This design was run with modified .lib files in place of the original ASAP7 PDK's. Gate delays, capacitances and power were changed (see the excerpt below), so these are not the results of the original ASAP7. The PDK's .lef, .gds and wire RC files are unchanged.

--- src/rtl/uart_rx_pkg.sv ---
// Shared types and helpers for the UART receiver: FSM state encoding, parity
// mode constants and bit-period arithmetic.
package uart_rx_pkg;

  typedef enum logic [2:0] {
    ST_IDLE,
    ST_START,
    ST_DATA,
    ST_PARITY,
    ST_STOP
  } uart_rx_state_e;

  localparam int PARITY_NONE = 0;
  localparam int PARITY_EVEN = 1;
  localparam int PARITY_ODD  = 2;

  // Rounded clock cycles per bit.
  function automatic int bit_cycles(input int clk_freq, input int baudrate);
    return (clk_freq + baudrate / 2) / baudrate;
  endfunction

endpackage

--- src/rtl/uart_rx_sync_fifo.sv ---
// Generic single-clock FIFO; read data is the combinational head, one-cycle write-to-read.
// A push while full is accepted only when a pop happens in the same cycle, otherwise it is ignored.
module uart_rx_sync_fifo #(
  parameter int WIDTH = 8,
  parameter int DEPTH = 4
) (
  input  logic                     clk_in,
  input  logic                     reset,
  input  logic                     push_i,
  input  logic [WIDTH-1:0]         wdata_i,
  input  logic                     pop_i,
  output logic [WIDTH-1:0]         rdata_o,
  output logic                     full_o,
  output logic                     empty_o,
  output logic [$clog2(DEPTH):0]   count_o
);

  localparam int AW = $clog2(DEPTH);

  logic [WIDTH-1:0] mem_q [DEPTH];
  logic [WIDTH-1:0] mem_d [DEPTH];
  logic [AW-1:0]    wptr_q, wptr_d;
  logic [AW-1:0]    rptr_q, rptr_d;
  logic [AW:0]      count_q, count_d;
  logic             do_push, do_pop;

  assign empty_o = (count_q == '0);
  assign full_o  = (count_q == (AW+1)'(DEPTH));
  assign rdata_o = mem_q[rptr_q];
  assign count_o = count_q;
  assign do_pop  = pop_i && !empty_o;
  assign do_push = push_i && (!full_o || do_pop);

  always_comb begin
    mem_d   = mem_q;
    wptr_d  = wptr_q;
    rptr_d  = rptr_q;
    count_d = count_q;
    if (do_push) begin
      mem_d[wptr_q] = wdata_i;
      wptr_d        = wptr_q + 1'b1;
    end
    if (do_pop) begin
      rptr_d = rptr_q + 1'b1;
    end
    if (do_push && !do_pop) begin
      count_d = count_q + 1'b1;
    end else if (do_pop && !do_push) begin
      count_d = count_q - 1'b1;
    end
  end

  always_ff @(posedge clk_in) begin
    if (reset) begin
      wptr_q  <= '0;
      rptr_q  <= '0;
      count_q <= '0;
    end else begin
      wptr_q  <= wptr_d;
      rptr_q  <= rptr_d;
      count_q <= count_d;
    end
  end

  always_ff @(posedge clk_in) begin
    mem_q <= mem_d;
  end

endmodule

--- src/rtl/uart_rx_fifo.sv ---
// UART receiver with receive FIFO; word visible on valid_o the cycle after the word_done_o pulse.
// Consumer pops with ready_i; a word arriving while full (and not popped) is dropped, setting overrun_o.
// Parity state/checker compiled in only with UART_RX_PARITY_EN.
module uart_rx_fifo
  import uart_rx_pkg::*;
#(
  parameter int CLK_FREQ   = 8_000_000,
  parameter int BAUDRATE   = 115200,
  parameter int DATA_BITS  = 8,
  parameter int PARITY     = 0,
  parameter int FIFO_DEPTH = 4
) (
  input  logic                          clk_in,
  input  logic                          reset,
  input  logic                          rx_i,
  input  logic                          rx_en_i,
  input  logic                          ready_i,
  input  logic                          clear_i,
  output logic                          valid_o,
  output logic [DATA_BITS-1:0]          data_o,
  output logic                          frame_err_o,
  output logic                          parity_err_o,
  output logic                          word_done_o,
  output logic                          overrun_o,
  output logic [$clog2(FIFO_DEPTH):0]   count_o
);

  localparam int          BIT_CYCLES = bit_cycles(CLK_FREQ, BAUDRATE);
  localparam int          HALF       = BIT_CYCLES / 2;
  localparam logic [15:0] BIT_LD     = 16'(BIT_CYCLES);
  localparam logic [15:0] HALF_LD    = 16'(HALF);
`ifdef UART_RX_PARITY_EN
  localparam bit          PAR_ACTIVE = (PARITY != PARITY_NONE);
  localparam int          FW         = DATA_BITS + 2;
`else
  localparam int          FW         = DATA_BITS + 1;
`endif

  logic [1:0]           sync_q, sync_d;
  logic                 rx_dly_q, rx_dly_d;
  logic                 rx_s;
  uart_rx_state_e       state_q, state_d;
  logic [15:0]          cnt_q, cnt_d;
  logic [3:0]           bit_cnt_q, bit_cnt_d;
  logic [DATA_BITS-1:0] shift_q, shift_d;
  logic                 push_q, push_d;
  logic [FW-1:0]        push_dat_q, push_dat_d;
  logic                 ovr_q, ovr_d;
`ifdef UART_RX_PARITY_EN
  logic                 perr_q, perr_d;
`endif
  logic                 expire;
  logic                 fifo_full, fifo_empty, fifo_pop;
  logic [FW-1:0]        fifo_head;

  assign rx_s   = sync_q[1];
  assign expire = (cnt_q == 16'd1);

  always_comb begin
    sync_d     = {sync_q[0], rx_i};
    rx_dly_d   = rx_s;
    state_d    = state_q;
    cnt_d      = (cnt_q == 16'd0) ? 16'd0 : cnt_q - 16'd1;
    bit_cnt_d  = bit_cnt_q;
    shift_d    = shift_q;
    push_d     = 1'b0;
    push_dat_d = push_dat_q;
`ifdef UART_RX_PARITY_EN
    perr_d     = perr_q;
`endif
    case (state_q)
      ST_IDLE: begin
        // Edge detect, so a line stuck low never re-arms until it recovers.
        if (rx_en_i && rx_dly_q && !rx_s) begin
          state_d = ST_START;
          cnt_d   = HALF_LD;
        end
      end
      ST_START: begin
        if (expire) begin
          if (!rx_s) begin
            state_d   = ST_DATA;
            cnt_d     = BIT_LD;
            bit_cnt_d = '0;
`ifdef UART_RX_PARITY_EN
            perr_d    = 1'b0;
`endif
          end else begin
            state_d = ST_IDLE;
          end
        end
      end
      ST_DATA: begin
        if (expire) begin
          shift_d   = {rx_s, shift_q[DATA_BITS-1:1]};
          cnt_d     = BIT_LD;
          bit_cnt_d = bit_cnt_q + 4'd1;
          if (bit_cnt_q == 4'(DATA_BITS - 1)) begin
`ifdef UART_RX_PARITY_EN
            state_d = PAR_ACTIVE ? ST_PARITY : ST_STOP;
`else
            state_d = ST_STOP;
`endif
          end
        end
      end
`ifdef UART_RX_PARITY_EN
      ST_PARITY: begin
        if (expire) begin
          perr_d  = (^shift_q ^ rx_s) ^ (PARITY == PARITY_ODD);
          cnt_d   = BIT_LD;
          state_d = ST_STOP;
        end
      end
`endif
      ST_STOP: begin
        if (expire) begin
          push_d = 1'b1;
`ifdef UART_RX_PARITY_EN
          push_dat_d = {perr_q, !rx_s, shift_q};
`else
          push_dat_d = {!rx_s, shift_q};
`endif
          state_d = ST_IDLE;
        end
      end
      default: state_d = ST_IDLE;
    endcase
  end

  assign fifo_pop = !fifo_empty && ready_i;

  always_comb begin
    ovr_d = ovr_q;
    if (clear_i) begin
      ovr_d = 1'b0;
    end
    if (push_q && fifo_full && !fifo_pop) begin
      ovr_d = 1'b1;
    end
  end

  always_ff @(posedge clk_in) begin
    if (reset) begin
      sync_q     <= 2'b11;
      rx_dly_q   <= 1'b1;
      state_q    <= ST_IDLE;
      cnt_q      <= '0;
      bit_cnt_q  <= '0;
      shift_q    <= '0;
      push_q     <= 1'b0;
      push_dat_q <= '0;
      ovr_q      <= 1'b0;
`ifdef UART_RX_PARITY_EN
      perr_q     <= 1'b0;
`endif
    end else begin
      sync_q     <= sync_d;
      rx_dly_q   <= rx_dly_d;
      state_q    <= state_d;
      cnt_q      <= cnt_d;
      bit_cnt_q  <= bit_cnt_d;
      shift_q    <= shift_d;
      push_q     <= push_d;
      push_dat_q <= push_dat_d;
      ovr_q      <= ovr_d;
`ifdef UART_RX_PARITY_EN
      perr_q     <= perr_d;
`endif
    end
  end

  uart_rx_sync_fifo #(
    .WIDTH (FW),
    .DEPTH (FIFO_DEPTH)
  ) u_fifo (
    .clk_in  (clk_in),
    .reset   (reset),
    .push_i  (push_q),
    .wdata_i (push_dat_q),
    .pop_i   (fifo_pop),
    .rdata_o (fifo_head),
    .full_o  (fifo_full),
    .empty_o (fifo_empty),
    .count_o (count_o)
  );

  // Head is masked while empty so stale storage never shows on the outputs.
  assign valid_o     = !fifo_empty;
  assign data_o      = fifo_empty ? '0 : fifo_head[DATA_BITS-1:0];
  assign frame_err_o = !fifo_empty && fifo_head[DATA_BITS];
`ifdef UART_RX_PARITY_EN
  assign parity_err_o = !fifo_empty && fifo_head[DATA_BITS+1];
`else
  assign parity_err_o = 1'b0;
`endif
  assign word_done_o = push_q;
  assign overrun_o   = ovr_q;

endmodule

--- config.mk ---
export PLATFORM = asap7
export DESIGN_NAME = uart_rx_fifo
export DESIGN_NICKNAME = d
export VERILOG_FILES = /design/src/rtl/uart_rx_pkg.sv /design/src/rtl/uart_rx_sync_fifo.sv /design/src/rtl/uart_rx_fifo.sv
export SDC_FILE = /design/constraint.sdc
export NUM_CORES = 1
export LEC_CHECK = 0
export BUFFER_PORTS_ARGS = -buffer_cell BUFx2_ASAP7_75t_R
export CAP_MARGIN = 40
export CORE_MARGIN = 1.2
export CORE_UTILIZATION = 60
export CORNER = TC
export DETAILED_ROUTE_END_ITERATION = 8
export HOLD_SLACK_MARGIN = 8.0
export PLACE_DENSITY = 0.76
export SYNTH_ARGS = -nofsm -noshare
export SYNTH_HDL_FRONTEND = slang
export SYNTH_SLANG_ARGS = --single-unit
export TC_NLDM_LIB_FILES = /design/modified/asap7sc7p5t_AO_RVT_TT_nldm_211120.lib /design/modified/asap7sc7p5t_INVBUF_RVT_TT_nldm_220122.lib /design/modified/asap7sc7p5t_OA_RVT_TT_nldm_211120.lib /design/modified/asap7sc7p5t_SIMPLE_RVT_TT_nldm_211120.lib /design/modified/asap7sc7p5t_SEQ_RVT_TT_nldm_220123.lib
--- constraint.sdc ---
# times in ps, capacitances in fF
create_clock -name clk_in -period 1025 [get_ports clk_in]
set_input_delay 205 -clock clk_in [delete_from_list [all_inputs] [get_ports clk_in]]
set_output_delay 205 -clock clk_in [all_outputs]
set_load 1 [all_outputs]
--- asap7_excerpts/config.mk ---
# From asap7/config.mk (excerpt)
# A value set with ?= is a default, which the design's own settings replace.
export DONT_USE_CELLS          = *x1p*_ASAP7* *xp*_ASAP7*
export DONT_USE_CELLS          += SDF* ICG*
export MIN_ROUTING_LAYER       ?= M2
export MIN_CLK_ROUTING_LAYER   ?= M4
export MAX_ROUTING_LAYER       ?= M7
--- asap7_excerpts/tech.lef ---
# From asap7/lef/asap7_tech_1x_201209.lef (excerpt)
LAYER M2
  TYPE ROUTING ;
  DIRECTION HORIZONTAL ;
  WIDTH 0.018 ;
  PITCH 0.045 0.036 ;
END M2
LAYER M3
  TYPE ROUTING ;
  DIRECTION VERTICAL ;
  PITCH 0.036 ;
  WIDTH 0.018 ;
END M3
LAYER M4
  TYPE ROUTING ;
  DIRECTION HORIZONTAL ;
  PITCH 0.048 ;
  WIDTH 0.024 ;
END M4
LAYER M5
  TYPE ROUTING ;
  DIRECTION VERTICAL ;
  PITCH 0.048 ;
  WIDTH 0.024 ;
END M5
LAYER M6
  TYPE ROUTING ;
  DIRECTION HORIZONTAL ;
  PITCH 0.064 ;
  WIDTH 0.032 ;
END M6
LAYER M7
  TYPE ROUTING ;
  DIRECTION VERTICAL ;
  PITCH 0.064 ;
  WIDTH 0.032 ;
  TYPE ROUTING ;
  DIRECTION VERTICAL ;
END M7
# From asap7/lef/asap7sc7p5t_28_R_1x_220121a.lef (excerpt)
SITE asap7sc7p5t
  CLASS CORE ;
  SIZE 0.054 BY 0.270 ;
END asap7sc7p5t
--- asap7_excerpts/setRC.tcl ---
# From asap7/setRC.tcl (excerpt)
# Resistance in kohm and capacitance in fF, per um of wire. Final timing uses extracted values instead.
set_layer_rc -layer M2 -resistance 4.62311E-02 -capacitance 1.84542E-01
set_layer_rc -layer M3 -resistance 3.63251E-02 -capacitance 1.53955E-01
set_layer_rc -layer M4 -resistance 2.03083E-02 -capacitance 1.89434E-01
set_layer_rc -layer M5 -resistance 1.93005E-02 -capacitance 1.71593E-01
set_layer_rc -layer M6 -resistance 1.18619E-02 -capacitance 1.76146E-01
set_layer_rc -layer M7 -resistance 1.25311E-02 -capacitance 1.47030E-01
set_wire_rc -signal -resistance 3.23151E-02 -capacitance 1.73323E-01
set_wire_rc -clock -resistance 5.13971E-02 -capacitance 1.44549E-01
--- asap7_excerpts/modified/cells.lib ---
/* modified .lib: these are not the original PDK's values */
/* Excerpt of the modified library that the flow read. Cells: for some kinds of gate, the type with
   the most instances after synthesis (run 1). It also covers part of the worst setup path after
   layout (run 1). Delay tables are given for some arcs of that path, cut to the rows and columns
   near its slews and loads. Where several tables fit an arc's edges, the slowest sets its delay;
   tables that set no delay on this path are left out. Further tables are examples, with their first
   few index points only. Units and nominal conditions, the same in each file, are given once.
   Everything else is left out. */
/* /design/modified/asap7sc7p5t_AO_RVT_TT_nldm_211120.lib (modified) */
library (asap7sc7p5t_AO_RVT_TT_nldm_211120) {
  delay_model : table_lookup;
  capacitive_load_unit (1,ff);
  leakage_power_unit : "1pW";
  time_unit : "1ps";
  voltage_unit : "1V";
  nom_voltage : 0.7;
  lu_table_template (delay_template_7x7_x1) {
    variable_1 : input_net_transition;
    variable_2 : total_output_net_capacitance;
  }
  cell (AOI21x1_ASAP7_75t_R) {
    area : 0.11664;
    leakage_power () {
      value : 106.646;
    }
    pin (Y) {
      direction : output;
      function : "(!A1 * !B) + (!A2 * !B)";
      max_capacitance : 23.04;
      timing () {
        related_pin : "A1";
        timing_sense : negative_unate;
        timing_type : combinational;
        cell_rise (delay_template_7x7_x1) {
          index_1 ("5, 10, 20");
          index_2 ("0.36, 0.72, 1.44");
          values ( \
            "11.0201, 13.0811, 17.041", \
            "12.7023, 14.7436, 18.7273", \
            "15.2121, 17.6695, 22.0965" \
          );
        }
      }
    }
    pin (A1) {
      direction : input;
      capacitance : 0.878891;
      rise_capacitance : 0.868076;
      fall_capacitance : 0.878891;
    }
    pin (A2) {
      direction : input;
      capacitance : 0.760998;
      rise_capacitance : 0.760998;
      fall_capacitance : 0.760347;
    }
    pin (B) {
      direction : input;
      capacitance : 0.896152;
      rise_capacitance : 0.896152;
      fall_capacitance : 0.894596;
    }
  }
}
/* /design/modified/asap7sc7p5t_INVBUF_RVT_TT_nldm_220122.lib (modified) */
library (asap7sc7p5t_INVBUF_RVT_TT_nldm_211120) {
  lu_table_template (delay_template_7x7_x1) {
    variable_1 : input_net_transition;
    variable_2 : total_output_net_capacitance;
  }
  cell (BUFx2_ASAP7_75t_R) {
    area : 0.0729;
    leakage_power () {
      value : 90.0412;
    }
    pin (Y) {
      direction : output;
      function : "A";
      max_capacitance : 92.16;
      timing () {
        related_pin : "A";
        timing_sense : positive_unate;
        timing_type : combinational;
        cell_fall (delay_template_7x7_x1) {
          index_1 ("5, 10, 20");
          index_2 ("1.44, 2.88");
          values ( \
            "33.7983, 39.3774", \
            "36.8824, 42.5012", \
            "43.6168, 49.079" \
          );
        }
      }
    }
    pin (A) {
      direction : input;
      capacitance : 0.598392;
      rise_capacitance : 0.598392;
      fall_capacitance : 0.598338;
    }
  }
  cell (BUFx3_ASAP7_75t_R) {
    area : 0.08748;
    pin (Y) {
      direction : output;
      function : "A";
      max_capacitance : 92.16;
      timing () {
        related_pin : "A";
        timing_sense : positive_unate;
        timing_type : combinational;
        cell_rise (delay_template_7x7_x1) {
          index_1 ("10, 20, 40");
          index_2 ("23.04, 46.08, 92.16");
          values ( \
            "85.9516, 141.838, 253.385", \
            "91.7348, 147.627, 259.163", \
            "101.709, 157.335, 268.926" \
          );
        }
      }
    }
    pin (A) {
      direction : input;
      capacitance : 0.705141;
      rise_capacitance : 0.705141;
      fall_capacitance : 0.705114;
    }
  }
  cell (INVx1_ASAP7_75t_R) {
    area : 0.04374;
    leakage_power () {
      value : 42.4618;
    }
    pin (Y) {
      direction : output;
      function : "!A";
      max_capacitance : 46.08;
      timing () {
        related_pin : "A";
        timing_sense : negative_unate;
        timing_type : combinational;
        cell_rise (delay_template_7x7_x1) {
          index_1 ("5, 10, 20");
          index_2 ("0.72, 1.44, 2.88");
          values ( \
            "8.84115, 12.5968, 19.9366", \
            "11.1352, 14.8684, 22.1605", \
            "14.8393, 19.5438, 27.0907" \
          );
        }
      }
    }
    pin (A) {
      direction : input;
      capacitance : 0.483544;
      rise_capacitance : 0.483544;
      fall_capacitance : 0.483325;
    }
  }
}
/* /design/modified/asap7sc7p5t_OA_RVT_TT_nldm_211120.lib (modified) */
library (asap7sc7p5t_OA_RVT_TT_nldm_211120) {
  lu_table_template (delay_template_7x7_x1) {
    variable_1 : input_net_transition;
    variable_2 : total_output_net_capacitance;
  }
  power_lut_template (power_template_7x7_x1) {
    variable_1 : input_transition_time;
    variable_2 : total_output_net_capacitance;
  }
  cell (OA211x2_ASAP7_75t_R) {
    area : 0.11664;
    pin (Y) {
      direction : output;
      function : "(A1 * B * C) + (A2 * B * C)";
      max_capacitance : 92.16;
      timing () {
        related_pin : "B";
        timing_sense : positive_unate;
        timing_type : combinational;
        when : "(A1 * A2 * C)";
        cell_fall (delay_template_7x7_x1) {
          index_1 ("20, 40, 80");
          index_2 ("1.44, 2.88, 5.76");
          values ( \
            "47.7616, 52.5492, 60.2051", \
            "56.7961, 61.5204, 69.2368", \
            "73.3725, 78.2279, 85.912" \
          );
        }
      }
    }
    pin (A1) {
      direction : input;
      capacitance : 0.429521;
      rise_capacitance : 0.425148;
      fall_capacitance : 0.429521;
    }
    pin (A2) {
      direction : input;
      capacitance : 0.454879;
      rise_capacitance : 0.454653;
      fall_capacitance : 0.454879;
    }
    pin (B) {
      direction : input;
      capacitance : 0.346555;
      rise_capacitance : 0.346555;
      fall_capacitance : 0.341043;
    }
    pin (C) {
      direction : input;
      capacitance : 0.35592;
      rise_capacitance : 0.35592;
      fall_capacitance : 0.348353;
    }
  }
  cell (OA21x2_ASAP7_75t_R) {
    area : 0.10206;
    leakage_power () {
      value : 161.818;
    }
    pin (Y) {
      direction : output;
      function : "(A1 * B) + (A2 * B)";
      max_capacitance : 92.16;
      timing () {
        related_pin : "A2";
        timing_sense : positive_unate;
        timing_type : combinational;
        cell_fall (delay_template_7x7_x1) {
          index_1 ("10, 20, 40");
          index_2 ("1.44, 2.88, 5.76");
          values ( \
            "29.8842, 34.007, 40.8208", \
            "33.6334, 37.7547, 44.5858", \
            "40.7956, 44.9406, 51.8007" \
          );
        }
      }
      internal_power () {
        related_pin : "B";
        when : "(!A1 * A2)";
        rise_power (power_template_7x7_x1) {
          index_1 ("5, 10, 20");
          index_2 ("1.44, 2.88");
          values ( \
            "0.235136, 0.246499", \
            "0.230123, 0.241143", \
            "0.224458, 0.22956" \
          );
        }
      }
    }
    pin (A1) {
      direction : input;
      capacitance : 0.488122;
      rise_capacitance : 0.481488;
      fall_capacitance : 0.488122;
    }
    pin (A2) {
      direction : input;
      capacitance : 0.514704;
      rise_capacitance : 0.513853;
      fall_capacitance : 0.514704;
    }
    pin (B) {
      direction : input;
      capacitance : 0.503936;
      rise_capacitance : 0.503936;
      fall_capacitance : 0.497298;
    }
  }
}
/* /design/modified/asap7sc7p5t_SIMPLE_RVT_TT_nldm_211120.lib (modified) */
library (asap7sc7p5t_SIMPLE_RVT_TT_nldm_211120) {
  lu_table_template (delay_template_7x7_x1) {
    variable_1 : input_net_transition;
    variable_2 : total_output_net_capacitance;
  }
  power_lut_template (power_template_7x7_x1) {
    variable_1 : input_transition_time;
    variable_2 : total_output_net_capacitance;
  }
  cell (AND2x2_ASAP7_75t_R) {
    area : 0.08748;
    leakage_power () {
      value : 80.8844;
    }
    pin (Y) {
      direction : output;
      function : "(A * B)";
      max_capacitance : 92.16;
      timing () {
        related_pin : "A";
        timing_sense : positive_unate;
        timing_type : combinational;
        cell_rise (delay_template_7x7_x1) {
          index_1 ("5, 10");
          index_2 ("1.44, 2.88, 5.76");
          values ( \
            "20.6027, 24.4018, 31.0024", \
            "21.8869, 25.6746, 32.3006" \
          );
        }
      }
    }
    pin (A) {
      direction : input;
      capacitance : 0.381828;
      rise_capacitance : 0.381828;
      fall_capacitance : 0.371381;
    }
    pin (B) {
      direction : input;
      capacitance : 0.415794;
      rise_capacitance : 0.41556;
      fall_capacitance : 0.415794;
    }
  }
  cell (FAx1_ASAP7_75t_R) {
    area : 0.20412;
    leakage_power () {
      value : 140.045;
    }
    pin (CON) {
      direction : output;
      function : "(!A * !B) + (!A * !CI) + (!B * !CI)";
      max_capacitance : 46.08;
      timing () {
        related_pin : "A";
        timing_sense : negative_unate;
        timing_type : combinational;
        cell_rise (delay_template_7x7_x1) {
          index_1 ("5, 10");
          index_2 ("0.72, 1.44");
          values ( \
            "20.4008, 26.3852", \
            "22.1001, 28.1417" \
          );
        }
      }
    }
    pin (SN) {
      direction : output;
      function : "(A * B * !CI) + (A * !B * CI) + (!A * B * CI) + (!A * !B * !CI)";
      max_capacitance : 46.08;
    }
    pin (A) {
      direction : input;
      capacitance : 1.73561;
      rise_capacitance : 1.73213;
      fall_capacitance : 1.73561;
    }
    pin (B) {
      direction : input;
      capacitance : 1.89687;
      rise_capacitance : 1.89607;
      fall_capacitance : 1.89687;
    }
    pin (CI) {
      direction : input;
      capacitance : 1.41974;
      rise_capacitance : 1.41768;
      fall_capacitance : 1.41974;
    }
  }
  cell (NAND2x1_ASAP7_75t_R) {
    area : 0.08748;
    leakage_power () {
      value : 41.056;
    }
    pin (Y) {
      direction : output;
      function : "(!A) + (!B)";
      max_capacitance : 46.08;
      timing () {
        related_pin : "B";
        timing_sense : negative_unate;
        timing_type : combinational;
        cell_fall (delay_template_7x7_x1) {
          index_1 ("160, 320");
          index_2 ("0.72, 1.44, 2.88");
          values ( \
            "21.0045, 29.0165, 41.9271", \
            "23.5471, 34.6095, 51.9443" \
          );
        }
      }
      internal_power () {
        related_pin : "B";
        rise_power (power_template_7x7_x1) {
          index_1 ("5, 10");
          index_2 ("0.72, 1.44");
          values ( \
            "0.186139, 0.193544", \
            "0.178816, 0.184618" \
          );
        }
      }
    }
    pin (A) {
      direction : input;
      capacitance : 0.841656;
      rise_capacitance : 0.841656;
      fall_capacitance : 0.810875;
    }
    pin (B) {
      direction : input;
      capacitance : 0.841781;
      rise_capacitance : 0.840517;
      fall_capacitance : 0.841781;
    }
  }
  cell (NOR2x1_ASAP7_75t_R) {
    area : 0.08748;
    leakage_power () {
      value : 54.1614;
    }
    pin (Y) {
      direction : output;
      function : "(!A * !B)";
      max_capacitance : 46.08;
      timing () {
        related_pin : "A";
        timing_sense : negative_unate;
        timing_type : combinational;
        cell_rise (delay_template_7x7_x1) {
          index_1 ("5, 10");
          index_2 ("0.72, 1.44, 2.88");
          values ( \
            "15.3836, 20.0341, 29.1955", \
            "17.8759, 22.563, 31.7721" \
          );
        }
      }
    }
    pin (A) {
      direction : input;
      capacitance : 0.841142;
      rise_capacitance : 0.809544;
      fall_capacitance : 0.841142;
    }
    pin (B) {
      direction : input;
      capacitance : 0.854431;
      rise_capacitance : 0.854431;
      fall_capacitance : 0.852356;
    }
  }
  cell (OR3x1_ASAP7_75t_R) {
    area : 0.08748;
    leakage_power () {
      value : 53.3447;
    }
    pin (Y) {
      direction : output;
      function : "(A) + (B) + (C)";
      max_capacitance : 46.08;
      timing () {
        related_pin : "A";
        timing_sense : positive_unate;
        timing_type : combinational;
        cell_rise (delay_template_7x7_x1) {
          index_1 ("5, 10");
          index_2 ("0.72, 1.44");
          values ( \
            "20.8884, 25.693", \
            "23.5192, 28.3148" \
          );
        }
      }
    }
    pin (A) {
      direction : input;
      capacitance : 0.644745;
      rise_capacitance : 0.644745;
      fall_capacitance : 0.642459;
    }
    pin (B) {
      direction : input;
      capacitance : 0.602838;
      rise_capacitance : 0.5905;
      fall_capacitance : 0.602838;
    }
    pin (C) {
      direction : input;
      capacitance : 0.603149;
      rise_capacitance : 0.589661;
      fall_capacitance : 0.603149;
    }
  }
  cell (TIELOx1_ASAP7_75t_R) {
    area : 0.04374;
    leakage_power () {
      value : 1.2748;
    }
    pin (L) {
      direction : output;
      function : "0";
    }
  }
  cell (XNOR2x2_ASAP7_75t_R) {
    area : 0.16038;
    leakage_power () {
      value : 118.269;
    }
    pin (Y) {
      direction : output;
      function : "(A * B) + (!A * !B)";
      max_capacitance : 92.16;
      timing () {
        related_pin : "A";
        timing_sense : positive_unate;
        timing_type : combinational;
        when : "B";
        cell_rise (delay_template_7x7_x1) {
          index_1 ("5, 10");
          index_2 ("1.44, 2.88, 5.76");
          values ( \
            "31.9521, 37.3444, 46.6048", \
            "33.6367, 39.0284, 48.2907" \
          );
        }
      }
    }
    pin (A) {
      direction : input;
      capacitance : 0.826757;
      rise_capacitance : 0.823134;
      fall_capacitance : 0.826757;
    }
    pin (B) {
      direction : input;
      capacitance : 0.799296;
      rise_capacitance : 0.799296;
      fall_capacitance : 0.710404;
    }
  }
}
/* /design/modified/asap7sc7p5t_SEQ_RVT_TT_nldm_220123.lib (modified) */
library (asap7sc7p5t_SEQ_RVT_TT_nldm_220123) {
  lu_table_template (delay_template_7x7) {
    variable_1 : input_net_transition;
    variable_2 : total_output_net_capacitance;
  }
  power_lut_template (passive_power_template_7x1) {
    variable_1 : input_transition_time;
  }
  cell (DFFHQNx1_ASAP7_75t_R) {
    area : 0.2916;
    leakage_power () {
      value : 121.761;
    }
    pin (QN) {
      direction : output;
      function : "IQN";
      max_capacitance : 46.08;
      timing () {
        related_pin : "CLK";
        timing_sense : non_unate;
        timing_type : rising_edge;
        cell_rise (delay_template_7x7) {
          index_1 ("40, 80, 160");
          index_2 ("0.72, 1.44, 2.88");
          values ( \
            "68.1518, 73.9614, 83.4134", \
            "77.0137, 82.8007, 92.2586", \
            "89.0509, 94.8437, 104.304" \
          );
        }
      }
    }
    pin (CLK) {
      direction : input;
      capacitance : 0.465241;
      rise_capacitance : 0.464978;
      fall_capacitance : 0.465241;
      internal_power () {
        when : "(!D * !QN)";
        fall_power (passive_power_template_7x1) {
          index_1 ("5, 10, 20");
          values ( \
            "0.642697, 0.638854, 0.632247" \
          );
        }
      }
    }
    pin (D) {
      direction : input;
      capacitance : 0.547646;
      rise_capacitance : 0.547646;
      fall_capacitance : 0.544592;
    }
    ff (IQN,IQNN) {
      clocked_on : "CLK";
      next_state : "!D";
    }
  }
}
Results with the modified .lib:
## Word level (Yosys, flattened, before mapping)

Index checks and enable logic that the tools add are counted.
W data, S select, Z words.

| cells by class | value |
|---|---|
| equal/unequal tests | 12 |
| add/sub/neg operators | 6 |
| divide/modulo/power cells | 0 |
| bitwise operators | 3 |
| shift operators | 0 |
| magnitude comparators | 3 |
| multipliers | 0 |
| reduce and logical (&&, ||, !) cells | 29 |
| multiplexer cells | 29 |

Operator list:

| operator | count |
|---|---|
| $mux W16 | 5 |
| $pmux W16 S3 | 1 |
| $bwmux W36 | 1 |
| $mux W9 | 3 |
| $mux W3 | 7 |
| $bmux W9 S2 | 1 |
| $demux W9 S2 | 1 |
| $eq A16 B1 Y1 const B | 1 |
| $logic_not A16 Y1 | 1 |
| $sub A16 B1 Y16 const B | 1 |
| $mux W4 | 3 |
| $ne A2 B2 Y1 const B | 6 |
| $pmux W3 S4 | 1 |
| $logic_and A1 B1 Y1 | 11 |
| $mux W8 | 1 |
| $pmux W4 S2 | 1 |
| $eq A3 B3 Y1 const B | 2 |
| $ge A3 B3 Y1 const B | 2 |
| $logic_not A1 Y1 | 6 |
| $logic_not A3 Y1 | 2 |
| $not A2 Y3 | 2 |
| $reduce_bool A2 Y1 | 3 |
| $reduce_and A5 Y1 | 1 |
| $add A2 B1 Y2 const B | 2 |
| 14 further kinds | 17 |

| storage, ports and cells | value |
|---|---|
| register bits after elaboration | 88 |
| bits in latches | 0 |
| RAM bits | 0 |
| bits of input ports | 6 |
| memories kept | 0 |
| word-level logic and storage cells | 98 |
| memory bits (read-only) | 0 |
| output and inout port bits | 16 |

## Depth between registers and ports, before layout

Gate-level depths: netlist (run 1).

| depth | value |
|---|---|
| depth after elaboration | 10 |
| gate-level depth with buffers | 8 |
| gate-level depth less buffers | 8 |

## Hierarchy

From an unflattened synthesis (run 1), not the netlist that was laid out.

| second synthesis, totals | value |
|---|---|
| cells, all modules | 497 |
| area total of the unflattened synthesis | 64.925 um^2 |

By module, submodules not included:

| module | cells an instance | times used | area each (um^2) |
|---|---|---|---|
| uart_rx_fifo | 251 | 1 | 33.344 |
| uart_rx_sync_fifo | 246 | 1 | 31.580 |

## Worst setup path before layout (run 1)

OpenSTA, ideal clock, no wires.

| timing path | value |
|---|---|
| kind | reg-to-output |
| start | register u_fifo.rptr_q[1] |
| end | output port data_o[4] |
| buffers on the path | 2 |
| stages on the path, launching flop included | 6 |
| path slack | 526.5 ps |
| arrival | 293.5 ps |
| cells stage by stage | DFFHQNx1 > BUFx2 > BUFx2 > NAND2x1 > OA211x2 > OA21x2 |

| on the way | value |
|---|---|
| longest elaborated chain between the ends | 5 |

RTL lines:

| item | line | source |
|---|---|---|
| from (decl) | uart_rx_sync_fifo.sv:23 | `logic [AW-1:0] rptr_q, rptr_d;` |
| from (signal assigned) | uart_rx_sync_fifo.sv:60 | `rptr_q <= rptr_d;` |
| $not A2 Y3 (not written as such) | uart_rx_sync_fifo.sv:29 | `assign rdata_o = mem_q[rptr_q];` |
| $bmux W9 S2 | uart_rx_sync_fifo.sv:29 |  |
| $mux W9 (not written as such) (2 in a row) | uart_rx_sync_fifo.sv:29 |  |
| $mux W8 | uart_rx_fifo.sv:190 | `assign data_o = fifo_empty ? '0 : fifo_head[DATA_BITS-1:0];` |
| to (decl) | uart_rx_fifo.sv:20 | `output logic [DATA_BITS-1:0] data_o,` |

Every way passes these cells. The select of a mux whose other input is x is not followed.

## Worst setup path after layout (run 1)

| timing path | value |
|---|---|
| start | register u_fifo.rptr_q[1] |
| end | output port data_o[3] |

The elaborated chain is that of the path after synthesis.

## The excerpt's cells in the synthesized netlist (run 1)

Cells by type:

| cell | count | area (um^2) |
|---|---|---|
| DFFHQNx1 | 88 | 25.661 |
| NAND2x1 | 63 | 5.511 |
| INVx1 | 46 | 2.012 |
| OA21x2 | 42 | 4.287 |
| OA211x2 | 39 | 4.549 |
| AND2x2 | 31 | 2.712 |
| BUFx2 | 27 | 1.968 |
| AOI21x1 | 25 | 2.916 |
| NOR2x1 | 20 | 1.750 |
| XNOR2x2 | 11 | 1.764 |
| OR3x1 | 7 | 0.612 |
| BUFx3 | 6 | 0.525 |
| FAx1 | 1 | 0.204 |
| TIELOx1 | 1 | 0.044 |
| other types (21) | 73 | 8.544 |
| all cells | 480 | 63.058 |

## Slew, load and delay along the final worst setup path (run 1)

Extracted parasitics: loads include the wires, and delays are computed at the effective capacitance, not at the whole load.

| launch | value |
|---|---|
| kind | reg-to-output |
| clock arrival at the launching flip-flop | 134.3 ps |

Arc by arc:

| cell | timing arc | edge in and out | wire delay to the input (ps) | slew at the input (ps) | fanout | load (fF) | cell delay (ps) | arrival at the output (ps) |
|---|---|---|---|---|---|---|---|---|
| DFFHQNx1 | CLK to QN | rise to rise | 0.0 | 76.1 | 1 | 0.76 | 76.4 | 210.7 |
| BUFx3 | A to Y | rise to rise | 0.1 | 21.3 | 37 | 27.69 | 97.8 | 308.5 |
| NAND2x1 | B to Y | rise to fall | 13.9 | 172.8 | 1 | 0.40 | 17.6 | 339.9 |
| OA211x2 | B to Y | fall to fall | 0.0 | 30.0 | 1 | 0.60 | 49.5 | 389.5 |
| OA21x2 | A2 to Y | fall to fall | 0.0 | 18.4 | 1 | 1.06 | 31.9 | 421.4 |
| BUFx2 | A to Y | fall to fall | 0.2 | 12.6 | 1 | 1.15 | 37.5 | 459.1 |

| end of the path | value |
|---|---|
| arrival | 459.2 ps |
| data required time | 820.0 ps |
| path slack | 360.8 ps |

Results with the modified .lib:
==> impl_results.md, run 1 <==
* Status: complete, no violations
* Setup ws final at between 300 and 400 ps
* DR pass1 iterations at 3
* Hold_buf cts at 0
* Placeable core area at approximately 100 µm²
* Final Net Count at about 470
* Cell taking the most area after synthesis: DFFHQNx1
* Synth top cells by count: DFFHQNx1 (88), NAND2x1 (63), INVx1 (46)
* Clock Path Buffers at 2
* CP Data Arrival Time at roughly 460 ps
* Fmax at 1510 MHz
* Slew @ Worst Pin at roughly 250 ps
* Worst-path cell chain: BUFx3 > NAND2x1 > OA211x2 > OA21x2 > BUFx2
* Diodes inserted at 0
* Initial core utilization at approximately 62%
* Share of cells above drive strength 1 at between 30% and 40%
* Routed via count at approximately 3700
* Critical Path Start: u_fifo.rptr_q[1]
* Die Span Y at between 10 and 15 µm
* Unrepaired setup endpoints after global routing: no
* Relative slew slack at between 20% and 30%
* CTS tree: done
* Clock transition at path regs at 76 ps
* Element type at the critical path end: output pin
* Synth warnings at 1
* CP max stage delay at slightly below 100 ps
* Skew-Pair Late Insertion Delay at ~130 ps
* Final ANT Viol Nets at 0
* Top-area cell type share of the netlist area at approximately 40%
* Distinct cells, synth at 35
* Post-CTS resize count at 0
* M4 routed WL at approximately 42 µm
* Site Rows at 37
* Die width at 12.7 µm
* Avg WL per Cell at 1.63 µm
* Fin Setup TNS at 0 ps
* # IOs at 22
* Final Wtd Congestion at roughly 0.54
* Root Buffer: BUFx2
* Final hold vios at 0
* Residual DRC at 0
* Pre-CTS WS at 476 ps
* WL M2 at between 300 and 400 µm
* Final setup fails at 0
* CTS Sinks at 88
* Critical path's slowest cell: BUFx3
* Post-synthesis async set-or-reset flop share at 0%
* Setup CP Type: reg -> out
* #FFs+latches synth at 88
* # Post-CTS Setup Buffers at 0
* Total congestion overflow at 0
* First-pass GRT wire length at between 1500 and 2000 µm
* PortBufs at 20
* Initial DRC Count at 85
* Fin crit period at ~660 ps
* VDD IR max at between 0.002 and 0.0025 V
* Period utilization at roughly two thirds
* Setup Skew at approximately 13 ps
* Area of the die at 160 µm²
* Synth top area cells: DFFHQNx1 (41%), NAND2x1 (8.7%), OA211x2 (7.2%)
* Most used flip-flop cell after synthesis: DFFHQNx1
* Hold Startpoint: sync_q[0]
* Largest net degree at the start of global routing at 38
* R2r setup slk at 642 ps
* Synthesized Nets at around 490
* Critical Path Start Type: flip-flop
* Layout area overhead at 0.462%
* Maxcap violations at 0
* WL M3 at ~430 µm
* Dpl hpwl at between 600 and 700 µm
* Post-Syn Area at about 63 µm²
* R2R Path Start: u_fifo.count_o[2]
* Mean post-synth cell area at between 0.1 and 0.15 µm²
* Pleak at about 39 nW
* Max Slew Vio Count at 0
* Drt total wl at about 900 µm
* CTS H-tree lvls at 3
* DR vias/cell at around 6.7
* Number of CTS-inserted buffers at 9
* Power Density at about 5800 mW/mm²
* Sequential area share after synthesis at approximately two fifths
* Worst-path fanout max at 37
* All-layer global routing usage at 7.01%
* Number of global-route vias before repair at about 3500
* Worst EP required at about 820 ps
* Hold Path Class: reg -> reg
* Leading cell type by number of instances after synthesis: DFFHQNx1
* Mapped Cells at 480
-- where the power goes --
group          internal, mW  total, mW  switching (mW)
Combinational         0.114      0.174          0.0602
Sequential            0.136      0.147          0.0112
Clock                0.0108     0.0431          0.0323
-- registers in the layout (all words and copies together) (netlist names) --
| name | flops |
|---|---|
| u_fifo.mem_q | 36 |
| cnt_q | 16 |
| push_dat_q | 9 |
| shift_q | 8 |
| bit_cnt_q | 4 |
| state_q | 3 |
| u_fifo.count_o | 3 |
| sync_q | 2 |
| u_fifo.rptr_q | 2 |
| u_fifo.wptr_q | 2 |
| overrun_o | 1 |
| rx_dly_q | 1 |
| word_done_o | 1 |
-- placed cells by master, fill, tap and decap left out, types with 2 or more instances in the layout --
master,Yosys,routed
AND2x2,31,31
AND3x1,20,20
AND4x1,13,13
AND4x2,2,2
AO21x1,4,4
AO221x1,2,2
AOI21x1,25,25
AOI22x1,2,2
BUFx2,27,29
DFFHQNx1,88,88
INVx1,46,47
INVx3,1,3
NAND2x1,63,63
NAND3x1,3,3
NOR2x1,20,20
OA211x2,39,39
OA21x2,42,42
OAI21x1,2,2
OR2x2,4,4
OR3x1,7,7
XNOR2x2,11,11
-- metal layers --
metal  share of wire (%)  GRT usage (%)
M3                    49           13.6
M5                   2.2           2.19
M7                     0              0
M4                   4.7           1.98
M2                    44           16.5
M6                     0              0
-- cell families after synthesis --
| logic type | Yosys count | synth area share [%] |
|---|---|---|
| adder cells (fa/ha/maj) | 1 | 0.324 |
| buffers and inverters | 93 | 10.5 |
| AND/OR/NAND/NOR | 166 | 24.2 |
| flip-flops | 88 | 40.7 |
| other | 1 | 0.0694 |
| AO/OA/AOI/OAI | 119 | 21.2 |
| XOR/XNOR | 12 | 3.05 |
-- path summary, 6_finish.rpt --
check,cells past startpoint,to
min,1,sync_q[1]
max,5,data_o[3]
min reg2reg,1,sync_q[1]
max reg2reg,8,u_fifo.count_o[2]
-- layout make-up --
type / instances / area [µm²]
tie: 1 / 0.0437
timing repair buffer: 21 / 1.55
sequential: 88 / 25.7
fill: 541 / 38.6
clock buffer: 9 / 0.656
multi-input combinational: 298 / 30.8
tap: 74 / 2.16
clock inverter: 5 / 0.379
inverter: 48 / 2.14
-- stage by stage --
stage / hold WS, ps / cells / instance area [µm²] / utilization [%] / power [mW]
after CTS: 54.6 / 544 / 63.4 / 62.1 / 0.367
after floorplan: 53.2 / 480 / 63.1 / - / 0.304
after global placement: 54.0 / 530 / 62.3 / 61.1 / 0.326
after detailed placement: 54.6 / 530 / 62.3 / 61.1 / 0.328
final: 54.0 / 544 / 63.4 / 62.1 / 0.365
after global routing: 55.8 / 544 / 63.4 / 62.1 / 0.378
-- worst max-delay path, delay by kind of cell (launching register included) --
| family | cells | cell delay (ps) |
|---|---|---|
| compound gates | 2 | 81 |
| flops | 1 | 76 |
| buf+inv | 2 | 135 |
| simple gates | 1 | 18 |
Note: power is estimated with default switching activity, not from simulation.
==> run 2, diff against run 1 <==
==> constraint.sdc (replaced) <==
# times in ps, capacitances in fF
create_clock -name clk_in -period 700 [get_ports clk_in]
set_input_delay 140 -clock clk_in [delete_from_list [all_inputs] [get_ports clk_in]]
set_output_delay 140 -clock clk_in [all_outputs]
set_load 1 [all_outputs]
Results with the modified .lib:
==> run 2 against run 1 <==
Power grew 45%. Sequential share of layout area grew 0.093 points. Combinational power grew 47%. First-iteration DRC count grew 35%. Via count grew 1.0%. Largest power group unchanged.
==> impl_results.md, run 2 (synthesis gave the netlist of run 1 again) <==
* Site Rows at 37 (unchanged)
* Avg WL per Cell at 1.62 µm (was 1.63 µm)
* VDD IR max at 0.00304 V (was 0.00204 V)
* DR vias/cell at 6.81 (was 6.73)
* Fin crit period at 596 ps
* Number of CTS-inserted buffers at 9 (unchanged)
* # Post-CTS Setup Buffers at 0 (unchanged)
* CP max stage delay at 100 ps (was 98 ps)
* Reg with most FFs: u_fifo.mem_q (unchanged)
* Initial DRC Count at 115 (was 85)
* Most frequent cells in the layout: DFFHQNx1 (88), NAND2x1 (63), INVx1 (46), OA21x2 (42), OA211x2 (39) (was DFFHQNx1 (88), NAND2x1 (63), INVx1 (47), OA21x2 (42), OA211x2 (39))
* WL M3 at 415 µm (was 433 µm)
* Area of the die at 160 µm² (unchanged)
* Worst-path fanout max at 37 (unchanged)
* First-pass GRT wire length at 1490 µm (was 1520 µm)
* Die width at 12.7 µm (unchanged)
* Residual DRC at 0 (unchanged)
* # IOs at 22 (unchanged)
* Final Net Count at 474 (unchanged)
* Total congestion overflow at 0 (unchanged)
* WL M2 at 394 µm (unchanged)
* Critical Path Start Type: flip-flop (unchanged)
* Maxcap violations at 0 (unchanged)
* CTS H-tree lvls at 3 (unchanged)
* Largest net degree at the start of global routing at 38 (unchanged)
* Sequential cell area at 25.7 µm² (unchanged)
* Relative slew slack at 19.7% (was 21.1%)
* Drt total wl at 877 µm (was 889 µm)
* Status: complete, no violations (unchanged)
* CTS Sinks at 88 (unchanged)
* Critical path's slowest cell: BUFx3 (unchanged)
* Hold Path Class: in -> reg (was reg -> reg)
* Most common library cell in the layout ignoring fill and taps: DFFHQNx1 (unchanged)
* Finished Core Util at 62.0% (was 62.1%)
* Final ANT Viol Nets at 0 (unchanged)
* Unrepaired setup endpoints after global routing: no (unchanged)
* Initial core utilization at 61.8% (unchanged)
* Power Density at 8380 mW/mm² (was 5760 mW/mm²)
* Layout area overhead at 0.230% (was 0.462%)
* Pleak at 38.6 nW (was 38.7 nW)
* Placeable core area at 102 µm² (unchanged)
* Diodes inserted at 0 (unchanged)
* Worst EP required at 560 ps (was 820 ps)
* Final setup fails at 0 (unchanged)
* Biggest regs: u_fifo.mem_q x36, cnt_q x16, push_dat_q x9 (unchanged)
* Routed via count at 3696 (was 3659)
* Fill count at 550 (was 541)
* Pwr Total at 530 µW (was 365 µW)
* PortBufs at 20 (unchanged)
* Die Span Y at 12.7 µm (unchanged)
* CP Data Arrival Time at 456 ps (was 459 ps)
* Max Slew Vio Count at 0 (unchanged)
* Root Buffer: BUFx2 (unchanged)
* Final Wtd Congestion at 0.536 (about the same)
* Hold_buf cts at 0 (unchanged)
* DR pass1 iterations at 3 (unchanged)
* CTS tree: done (unchanged)
* Setup CP Type: reg -> out (unchanged)
* Non-Filler Instances at 543 (was 544)
* Slew @ Worst Pin at 257 ps (was 252 ps)
* Dpl hpwl at 628 µm (was 641 µm)
* Fin Setup TNS at 0 ps (unchanged)
* Fmax at about 1700 MHz
* M4 routed WL at 47 µm (was 42 µm)
* Share of cells above drive strength 1 at 36.0% (about the same)
* Dpl cells at 530 (unchanged)
* Element type at the critical path end: output pin (unchanged)
* Setup Skew at 11.8 ps (was 12.9 ps)
* All-layer global routing usage at 6.94% (was 7.01%)
* Final hold vios at 0 (unchanged)
* Clock Path Buffers at 2 (unchanged)
* Area occupied by multi-input gates at 30.8 µm² (unchanged)
* Clock transition at path regs at 68 ps (was 76 ps)
* Skew-Pair Late Insertion Delay at 132 ps (was 134 ps)
* Number of global-route vias before repair at 3326 (was 3485)
* Max reg flops at 36 (unchanged)
* Period utilization at a little under nine tenths
* Post-CTS resize count at 0 (unchanged)
* Worst-path cell chain: BUFx3 > NAND2x1 > OA211x2 > OA21x2 > BUFx2 (unchanged)
[run 2: cell count changes in the layout (fill, tap and decap cells not counted), sizes merged]
cell,delta
INV,-1
[run 2: path summary, 6_finish.rpt]
check / start / to / slack, ps / cells after the start
max reg2reg: u_fifo.count_o[2] / u_fifo.count_o[2] / 319 / 8
max: u_fifo.rptr_q[1] / data_o[3] / 104 / 5
min: clear_i / overrun_o / 47 / 3
min reg2reg: sync_q[0] / sync_q[1] / 53 / 1
[run 2: metrics by stage]
stage | area (µm²) | setup slack (ps) | hold WS [ps]
after floorplan | 63.1 | 266 | 53.2
after global placement | 62.3 | 225 | 54.0
after detailed placement | 62.3 | 223 | 53.5
after CTS | 63.2 | 104 | 41.5
after global routing | 63.2 | 79.5 | 31.7
final | 63.2 | 104 | 46.7
[run 2: power by group]
part,switching [mW],total [mW],leakage (nW),internal (mW)
clock network,0.0446,0.0582,0.575,0.0136
logic,0.0888,0.256,27.7,0.167
registers,0.0164,0.216,10.3,0.199
total,0.150,0.530,38.6,0.380
[run 2: per-layer routing]
metal	global-route usage, %	vias to the layer above	part of all wire (%)
M4	1.81	19	5.4
M3	13.1	133	47
M7	0	-	0
M2	16.9	1994	45
M6	0	0	0
M5	2.26	0	2.3
M1	-	1550	-
[run 2: final cells by class]
type | instances | share of cell area [%]
multi-input combinational | 298 | 48.7
sequential | 88 | 40.6
tap | 74 | 3.41
inverter | 48 | 3.39
timing repair buffer | 21 | 2.45
clock buffer | 9 | 1.04
clock inverter | 4 | 0.369
tie | 1 | 0.0692
[run 2: critical path, delay by kind of cell, from the launching register on]
family                 cells  cell delay, ps
DFF                        1              74
and+or+nand+nor            1              18
buffers and inverters      2             138
AOI/OAI and AO/OA          2              82
==> run 3, diff against run 2 <==
--- a/config.mk
+++ b/config.mk
@@ -13,6 +13,7 @@
 export DETAILED_ROUTE_END_ITERATION = 8
 export HOLD_SLACK_MARGIN = 8.0
 export PLACE_DENSITY = 0.76
+export RECOVER_POWER = 100
 export SYNTH_ARGS = -nofsm -noshare
 export SYNTH_HDL_FRONTEND = slang
 export SYNTH_SLANG_ARGS = --single-unit
Results with the modified .lib:
==> run 3 against run 2 <==
First-iteration DRC count unchanged. Sequential power about the same. Cell count unchanged. Clock skew down 0.13 ps. Maximum frequency about the same. Flip-flop and latch count unchanged. Die area unchanged. Register-to-register slack about the same. Non-clock buffer count unchanged. Design area down 0.25%. Count of clock-buffer cells in the layout unchanged. Core utilization down 0.16 points.
==> impl_results.md, run 3 (synthesis gave the netlist of run 1 again) <==
* Finished Core Util at 61.8% (was 62.0%)
* Area of the die at 160 µm² (unchanged)
* Fill count at 550 (unchanged)
* Crit path max-delay family: buffers and inverters (unchanged)
* Layout area overhead at -0.0239% (was 0.230%)
* Initial core utilization at 61.8% (unchanged)
* Most common library cell in the layout ignoring fill and taps: DFFHQNx1 (unchanged)
* Initial DRC Count at 115 (unchanged)
* Critical path's slowest cell: BUFx3 (unchanged)
* PortBufs at 20 (unchanged)
* Setup ws final at 104 ps (about the same)
* Period utilization at 85.1% (was 85.2%)
* Element type at the critical path end: output pin (unchanged)
* DR vias/cell at 6.83 (was 6.81)
* Total congestion overflow at 0 (unchanged)
* Relative slew slack at 18.7% (was 19.7%)
* Non-Filler Instances at 543 (unchanged)
* Fmax at 1680 MHz (about the same)
* Skew-Pair Late Insertion Delay at 132 ps (about the same)
* Residual DRC at 0 (unchanged)
* Final Net Count at 474 (unchanged)
* Most frequent cells in the layout: DFFHQNx1 (88), NAND2x1 (63), INVx1 (47), OA21x2 (42), OA211x2 (39) (was DFFHQNx1 (88), NAND2x1 (63), INVx1 (46), OA21x2 (42), OA211x2 (39))
* Pre-CTS WS at 223 ps (unchanged)
* Pleak at 38.5 nW (was 38.6 nW)
* Drt total wl at 879 µm (was 877 µm)
* Worst EP required at 560 ps (about the same)
* WP buf/inv at 2 (unchanged)
* Number of CTS-inserted buffers at 9 (unchanged)
* Fin crit period at 596 ps (about the same)
* Dpl hpwl at 628 µm (unchanged)
* Slew @ Worst Pin at 260 ps (was 257 ps)
* Final hold vios at 0 (unchanged)
* Critical Path Start Type: flip-flop (unchanged)
* All-layer global routing usage at 6.94% (unchanged)
* Root Buffer: BUFx2 (unchanged)
* Number of global-route vias before repair at 3326 (unchanged)
* Largest net degree at the start of global routing at 38 (unchanged)
* CP Data Arrival Time at 456 ps (about the same)
* Final Wtd Congestion at 0.536 (unchanged)
* Power Density at 8380 mW/mm² (about the same)
* # Post-CTS Setup Buffers at 0 (unchanged)
* WL M3 at 415 µm (unchanged)
* # IOs at 22 (unchanged)
* Routed via count at 3706 (was 3696)
* Clock Path Buffers at 2 (unchanged)
* CP max stage delay at 100 ps (about the same)
* Hold Path Class: in -> reg (unchanged)
* Worst-path fanout max at 37 (unchanged)
* Final ANT Viol Nets at 0 (unchanged)
* Avg WL per Cell at 1.62 µm (about the same)
* Maxcap violations at 0 (unchanged)
* Setup CP Type: reg -> out (unchanged)
* Placeable core area at 102 µm² (unchanged)
* Diodes inserted at 0 (unchanged)
* Unrepaired setup endpoints after global routing: no (unchanged)
* CTS tree: done (unchanged)
* DR pass1 iterations at 4 (was 3)
* Hold_buf cts at 0 (unchanged)
* WL M2 at 395 µm (was 394 µm)
* Die Span Y at 12.7 µm (unchanged)
* Die width at 12.7 µm (unchanged)
* Dpl cells at 530 (unchanged)
* Status: complete, no violations (unchanged)
* Fin Setup TNS at 0 ps (unchanged)
* CTS Sinks at 88 (unchanged)
* Site Rows at 37 (unchanged)
* Final setup fails at 0 (unchanged)
* VDD IR max at 0.00304 V (about the same)
* Clock transition at path regs at 68 ps (about the same)
* Share of cells above drive strength 1 at 35.4% (was 36.0%)
* Biggest regs: u_fifo.mem_q x36, cnt_q x16, push_dat_q x9 (unchanged)
* First-pass GRT wire length at 1490 µm (unchanged)
* Reg with most FFs: u_fifo.mem_q (unchanged)
* Max Slew Vio Count at 0 (unchanged)
* Setup Skew at 11.7 ps (was 11.8 ps)
* Max reg flops at 36 (unchanged)
* M4 routed WL at 47 µm (unchanged)
* Post-CTS resize count at 0 (unchanged)
* CTS H-tree lvls at 3 (unchanged)
* Worst-path cell chain: BUFx3 > NAND2x1 > OA211x2 > OA21x2 > BUFx2 (unchanged)
[run 3: layer usage]
metal,GRT usage (%),part of all wire [%]
M7,0,0
M6,0,0
M5,2.26,2.4
M4,1.81,5.3
M3,13.1,47
M2,16.9,45
[run 3: per-stage QoR]
stage	hold slack, ps	instance area (µm²)	total power [mW]
floorplan	53.2	63.1	0.446
global placement	54.0	62.3	0.477
detailed placement	53.5	62.3	0.480
CTS	41.5	63.2	0.532
global route	31.7	63.0	0.547
finish	46.4	63.0	0.528
[run 3: cell type report]
cell class / instances / area [µm²] / share of cell area, %
tie: 1 / 0.0437 / 0.0694
tap: 74 / 2.16 / 3.42
sequential: 88 / 25.7 / 40.7
clock inverter: 4 / 0.233 / 0.370
inverter: 48 / 2.13 / 3.38
multi-input combinational: 298 / 30.6 / 48.6
timing repair buffer: 21 / 1.55 / 2.45
clock buffer: 9 / 0.656 / 1.04
[run 3: path summary, 6_finish.rpt]
kind / startpoint / to / slack [ps] / cells past startpoint
max: u_fifo.rptr_q[1] / data_o[3] / 104 / 5
min: rx_i / sync_q[0] / 46 / 2
max reg2reg: u_fifo.count_o[2] / u_fifo.count_o[2] / 319 / 8
min reg2reg: sync_q[0] / sync_q[1] / 53 / 1
[run 3: where the power goes]
part           internal [mW]  switching (mW)
clock network         0.0136          0.0445
registers              0.199          0.0164
logic                  0.167          0.0875
total                  0.380           0.148
